`src/rtl/memory_access_stage.sv`:
```
// ---------------------------------------------------------------------------
// memory_access_stage
//   Memory stage of the 8-bit pipeline. Takes the execution stage's registered
//   outputs, performs loads/stores against an internal RAM, optionally inserts
//   wait states, and registers the write-back value for the register file.
//
// Ports
//   clk             rising-edge clock
//   reset           synchronous, active-high reset
//   ans_ex          ALU result: memory address (loads/stores) or write-back value
//   B_Bypass        store data
//   mem_en_ex       1 = instruction accesses data memory
//   mem_rw_ex       1 = store, 0 = load (only meaningful with mem_en_ex)
//   mem_mux_sel_ex  1 = write back memory data, 0 = write back ans_ex
//   RW_ex           destination register
//   ans_mem         registered write-back data
//   RW_mem          registered destination register
//   wb_valid        ans_mem/RW_mem must be written to the register file
//   stall_mem       upstream stages hold their outputs (combinational)
//
// FSM states
//   state | meaning
//   IDLE  | ready; non-memory ops pass through, memory ops start/complete here
//   BUSY  | memory access waiting; counter counts down to the completion edge
// ---------------------------------------------------------------------------
module memory_access_stage #(
  parameter int ADDR_W      = 8,
  parameter int WAIT_CYCLES = 0
) (
  input  logic       clk,
  input  logic       reset,
  input  logic [7:0] ans_ex,
  input  logic [7:0] B_Bypass,
  input  logic       mem_en_ex,
  input  logic       mem_rw_ex,
  input  logic       mem_mux_sel_ex,
  input  logic [4:0] RW_ex,
  output logic [7:0] ans_mem,
  output logic [4:0] RW_mem,
  output logic       wb_valid,
  output logic       stall_mem
);

  localparam int DEPTH = 1 << ADDR_W;
  localparam bit HAS_WAIT = (WAIT_CYCLES > 0);
  // Counter starts at N-1 so that the Nth BUSY cycle (counter = 0) is the
  // completion cycle, giving N stall cycles and N+1 cycles of occupancy.
  localparam logic [3:0] CNT_LOAD = HAS_WAIT ? 4'(WAIT_CYCLES - 1) : 4'd0;

  typedef enum logic {
    IDLE = 1'b0,
    BUSY = 1'b1
  } state_t;

  state_t            state_q, state_d;
  logic [3:0]        cnt_q, cnt_d;
  logic [7:0]        ans_q, ans_d;
  logic [4:0]        rw_q, rw_d;
  logic              wb_q, wb_d;
  logic              complete;
  logic              do_store;
  logic [ADDR_W-1:0] addr;
  logic [7:0]        mem_rdata;

  logic [7:0] mem_q [DEPTH];

  // Upper address bits are dropped, so addresses wrap modulo the RAM depth.
  assign addr      = ans_ex[ADDR_W-1:0];
  assign mem_rdata = mem_q[addr];

  always_comb begin
    state_d  = state_q;
    cnt_d    = cnt_q;
    ans_d    = ans_q;
    rw_d     = rw_q;
    wb_d     = 1'b0;
    complete = 1'b0;

    case (state_q)
      IDLE: begin
        if (!mem_en_ex) begin
          ans_d = ans_ex;
          rw_d  = RW_ex;
          wb_d  = 1'b1;
        end else if (HAS_WAIT) begin
          state_d = BUSY;
          cnt_d   = CNT_LOAD;
        end else begin
          complete = 1'b1;
        end
      end
      BUSY: begin
        if (cnt_q == 4'd0) begin
          complete = 1'b1;
          state_d  = IDLE;
        end else begin
          cnt_d = cnt_q - 4'd1;
        end
      end
      default: state_d = IDLE;
    endcase

    // A completing store leaves ans_mem/RW_mem untouched and emits no write-back.
    if (complete && !mem_rw_ex) begin
      ans_d = mem_mux_sel_ex ? mem_rdata : ans_ex;
      rw_d  = RW_ex;
      wb_d  = 1'b1;
    end
  end

  assign do_store  = complete && mem_rw_ex;
  assign stall_mem = ((state_q == IDLE) && mem_en_ex && HAS_WAIT) ||
                     ((state_q == BUSY) && (cnt_q != 4'd0));

  always_ff @(posedge clk) begin
    if (reset) begin
      state_q <= IDLE;
      cnt_q   <= 4'd0;
      ans_q   <= 8'h00;
      rw_q    <= 5'd0;
      wb_q    <= 1'b0;
    end else begin
      state_q <= state_d;
      cnt_q   <= cnt_d;
      ans_q   <= ans_d;
      rw_q    <= rw_d;
      wb_q    <= wb_d;
    end
  end

  // RAM is not cleared by reset; reset only suppresses a store on the same edge.
  always_ff @(posedge clk) begin
    if (do_store && !reset) begin
      mem_q[addr] <= B_Bypass;
    end
  end

  assign ans_mem  = ans_q;
  assign RW_mem   = rw_q;
  assign wb_valid = wb_q;

endmodule

```
`config.mk`:
```
export PLATFORM = asap7
export DESIGN_NAME = memory_access_stage
export DESIGN_NICKNAME = d
export VERILOG_FILES = /design/src/rtl/memory_access_stage.sv
export SDC_FILE = /design/constraint.sdc
export NUM_CORES = 2
export LEC_CHECK = 0
export BUFFER_PORTS_ARGS = -buffer_cell BUFx2_ASAP7_75t_R
export CORE_MARGIN = 1.2
export CORE_UTILIZATION = 35
export CORNER = BC
export DETAILED_ROUTE_END_ITERATION = 6
export PLACE_DENSITY_LB_ADDON = 0.1
export SETUP_SLACK_MARGIN = 5.0
export SYNTH_ARGS = -nofsm -noshare
export SYNTH_HDL_FRONTEND = slang
export SYNTH_SLANG_ARGS = --single-unit
```
`constraint.sdc`:
```
# times in ps, capacitances in fF
create_clock -name clk -period 460 [get_ports clk]
set_input_delay 23 -clock clk [delete_from_list [all_inputs] [get_ports clk]]
set_output_delay 23 -clock clk [all_outputs]
set_load 1 [all_outputs]
```
# Word-level counts from Yosys, hierarchy flattened
# Memories as Yosys holds them, arrays and structs flattened.
# Cells that the tools add are included.
[op_classes] add_sub_neg=1 mux=16 n_bitwise=2 eq_ne=2 n_reduce_logical=11
[ops] operator="$mux W8" count=4
[ops] operator="$mux W5" count=3
[ops] operator="$mux W1" count=8
[ops] operator="$logic_and A1 B1 Y1" count=4
[ops] operator="$logic_not A4 Y1" count=1
[ops] operator="$ne A2 B1 Y1 const B" count=2
[ops] operator="$reduce_and A2 Y1" count=2
[ops] operator="$reduce_bool A4 Y1" count=1
[ops] operator="$sub A4 B1 Y4 const B" count=1
[ops] operator="$logic_not A1 Y1" count=2
[ops] operator="$not A1 Y1" count=2
[ops] operator="$pmux W1 S2" count=1
[ops] operator="$reduce_or A2 Y1" count=1
[totals] memories=1 wordCells=38 ff_bits=19 ramBits=2048 output_inout_bits=15 input_bits=26
[mem_list] name="mem_q" depth=256 width=8 read_ports=1 rd_clocked_by_memory_dff=0 write_ports=1 line="65" rtl="logic [7:0] mem_q [DEPTH];"

# Logic depth before layout (Yosys ltp)
[logic_depth] word_depth=7 ltp_mapped=13 depth_no_buf=9

# Least setup slack after synthesis
# No wires, ideal clock.
[synth_path] path_kind="register -> register" from="register cnt_q[0]" to="memory mem_q[149][5]" synth_period_minus_slack_ps=267.7 setup_ps=7.9 t_required_ps=452.1 arrival_ps=259.9 n_path_buf=3 path_stages_with_launch=11 setup_slack_ps=192.3 path_cell_list="DFFHQNx1 > AND4x1 > OR2x2 > AND4x1 > AND2x2 > BUFx2 > AND3x1 > BUFx2 > BUFx2 > NOR2x1 > AO21x1"
[synth_via] elab_chain_len=7
[synth_lines] item="start, declared" line="56" rtl="logic [3:0] cnt_q, cnt_d;"
[synth_lines] item="start signal, assigned" line="124" rtl="cnt_q <= cnt_d;"
[synth_lines] item="$logic_not A4 Y1" line="93" rtl="if (cnt_q == 4'd0) begin"
[synth_lines] item="$mux W1" line="93"
[synth_lines] item="$pmux W1 S2" line="79" rtl="case (state_q)"
[synth_lines] item="$logic_and A1 B1 Y1" line="111" rtl="assign do_store = complete && mem_rw_ex;"
[synth_lines] item="$logic_and A1 B1 Y1" line="133" rtl="if (do_store && !reset) begin"
[synth_lines] item="$mux W1" line="133"
[synth_lines] item="$mux W1 (not written as such)" line="134" rtl="mem_q[addr] <= B_Bypass;"
[synth_lines] item="end, declared" line="65"
# Every way passes these cells.

# Worst setup path after layout
[layout_path] from="register cnt_q[0]" to="memory mem_q[164][1]"
# Same word-level chain as after synthesis.

==> results.toml <==
[pwr]
total_power_mw = 15.5
ir_drop_v = 0.00635
clkPwrFrac = 0.447
cellPowerDensity_mw_per_mm2 = 10900
sequentialPowerShare = 0.464
p_int_mw = 12.0
p_switching_mw = 3.49
p_sw_frac = 0.225
combPwrFrac = 0.089
p_leak_nw = 914

[critical_path]
critPathRequiredTime_ps = 556
cp.arrival_ps = 490
rrSetupSlack_ps = 66
worstPathMaxFanout = 32
r2r_cells = 8
reg2reg_from = "cnt_q[0]$_SDFFE_PP0P_"
cp-end-kind = "flip-flop"
cp-start-kind = "flip-flop"
worstSetupPathType = "flip-flop to flip-flop"
r2r-end = "mem_q[164][1]$_DFFE_PP_"

[outcome]
outcome = "finished, final reports clean"

[synth]
synth_seq_cells = 2067
synth_area_leaders = "DFFHQNx1 43%, AO21x1 13%, NOR2x1 13%"
synth.most_common_cell = "AO21x1"
yosys_warnings = 1
ys.flop_type = "DFFHQNx1"
synthDistinctLibCells = 31
async_reset_ff_frac = 0
synth_common_cells = "2150 x AO21x1, 2067 x DFFHQNx1, 2056 x NOR2x1, 1052 x NAND2x1, 1031 x INVx1"
synthesis.area_mm2 = 0.00140
syn-num-nets = 11300
synth_top_area_frac = 0.430
synth_cells = 11300
synth.avg_cell_area_um2 = 0.124
yosys.area.top_type = "DFFHQNx1"
synth_seq_area_share = 0.430

[clock_network]
clkTransAtPathRegs_ps = 16
cts.sinks = 2067
numCtsBuffers = 119
h-tree-depth = 3
clock_latency_ps = 105
root_buffer = "BUFx16f"
cts_resized = 0
cts_tree = "built"
cts_buffer_depth = 4

[routing]
ant_nets = 0
vias = 96000
route.detailed.drc = 0
drtIter0Drc = 2414
routed_via_density = 8.43
wl_m3_um = 18000
wire_per_inst_um = 3.42
m2Wirelength_um = 17500
routed_wl_um = 38900
m4_wirelength_um = 3040
dr.pass1.iters = 5

[place]
gp_congestion = 0.571
hpwlAfterDp_um = 23800
dpl_cell_area_mm2 = 0.00135
io_buffers = 40
pre_cts_ws_ps = 68.0

[final_layout]
nets = 10600
design_area_mm2 = 0.00143
antenna_cells = 0
area_growth_pct = 2.08
drive_above_1_share = 0.183

[sta]
finalHoldWorstSlack_ps = 22.1
max_freq_mhz = 2540
rsz0062_at_grt = "no"
setup_viol = 0
period_minus_slack_ps = 394
drv_slew = 0
skew_ps = 13.9
worst_slew_pin_slew_ps = 245
fin_crit_sh = 0.856
max_slew_margin = 0.234
finalHoldViolCount = 0
setup_tns_ps = 0
fin_ws_ps = 66.1

[die]
core_area_mm2 = 0.00398
start_util = 0.352
rows = 233
ios = 41
dieArea_mm2 = 0.00432
die_x_um = 65.7
die_y_um = 65.7

[min_path]
whs_path_depth = 5
min_from = "B_Bypass[6]"
hold_end = "mem_q[69][6]$_DFFE_PP_"
hp-class = "input port to flip-flop"

[grt]
overflow = 0
grt_max_degree = 78
grt_pass1_vias = 80100
grt_use_total = 0.103
grt_pass1_wl_um = 54200

[job]
max-cap-violations = 0
==> metal layers <==
metal | GRT usage | part of all wire | up-vias
M1 | - | - | 36000
M2 | 0.267 | 0.45 | 55000
M3 | 0.203 | 0.46 | 4658
M4 | 0.0227 | 0.078 | 268
M5 | 0.00875 | 0.011 | 0
M6 | 0 | 0 | 0
M7 | 0 | 0 | -
==> through the flow <==
step | util | std cells
3_5_place_dp | 0.340 | 11000
2_1_floorplan | - | 11300
4_1_cts | 0.360 | 11400
3_3_place_gp | 0.340 | 11000
5_1_grt | 0.360 | 11400
6_report | 0.360 | 11400
==> flip-flops by register name (all words and copies together), names as in the netlist <==
name,count
RW_mem,5
ans_mem,8
cnt_q,4
mem_q,2048
state_q,1
wb_valid,1
==> final cells by class <==
class                      instances  area (µm²)
clock buffer                     191        66.5
clock inverter                    24        2.27
fill                           18300        2550
inverter                        1033        45.3
multi-input combinational       6966         656
sequential                      2067         603
tap                              701        20.4
timing repair buffer             403        37.9
==> worst max path at each step <==
stage / start / endpoint / slack [ps] / depth (start not counted)
2_1_floorplan: cnt_q[0]$_SDFFE_PP0P_ / mem_q[149][5]$_DFFE_PP_ / 192 / 10
3_3_place_gp: ans_ex[1] / mem_q[21][0]$_DFFE_PP_ / 74 / 7
3_5_place_dp: ans_ex[0] / ans_mem[1]$_SDFFE_PP0P_ / 68 / 10
4_1_cts: cnt_q[0]$_SDFFE_PP0P_ / mem_q[68][4]$_DFFE_PP_ / 79 / 9
5_1_grt: cnt_q[0]$_SDFFE_PP0P_ / mem_q[164][5]$_DFFE_PP_ / 60 / 8
6_report: cnt_q[0]$_SDFFE_PP0P_ / mem_q[164][1]$_DFFE_PP_ / 66 / 8
==> kinds of logic after synthesis <==
group / share of synthesized area
flops: 0.430
buf+inv: 0.102
simple gates: 0.220
compound gates: 0.248
==> worst max-delay path, cell delays in order, from the launching register on <==
cell and delay, ps:
DFFHQNx1 52, AND4x1 27, OR2x2 18, AND4x1 53
AND2x2 57, BUFx6f 30, AND3x1 76, NOR2x1 17
AO21x1 19
==> cells in the final DEF (no fill, tap or decap), types with 32 or more instances in the layout <==
master / Yosys / routed
DFFHQNx1: 2067 / 2067
BUFx6f: 20 / 80
OA33x2: 244 / 244
NOR2x1: 2056 / 2055
AND3x1: 296 / 296
BUFx24: 0 / 122
INVx1: 1031 / 1031
BUFx3: 304 / 147
BUFx2: 853 / 177
AO21x1: 2150 / 2150
BUFx12: 0 / 32
OA211x2: 1012 / 1012
NAND2x1: 1052 / 1049
==> power by group through the flow <==
stage	clock network, mW	logic, mW	registers (mW)
detailed placement	0	1.35	7.45
finish	6.94	1.38	7.21
CTS	7.02	1.38	7.22
global placement	0	1.35	7.45
floorplan	0	1.15	7.44
global route	7.20	1.44	7.21
==> what timing repair did <==
item / CTS / global route
hold endpoints to repair: 756 / 0
setup buffers: 0 / 0
hold buffers: 136 / 0
Power figures use the tool's default switching activity.
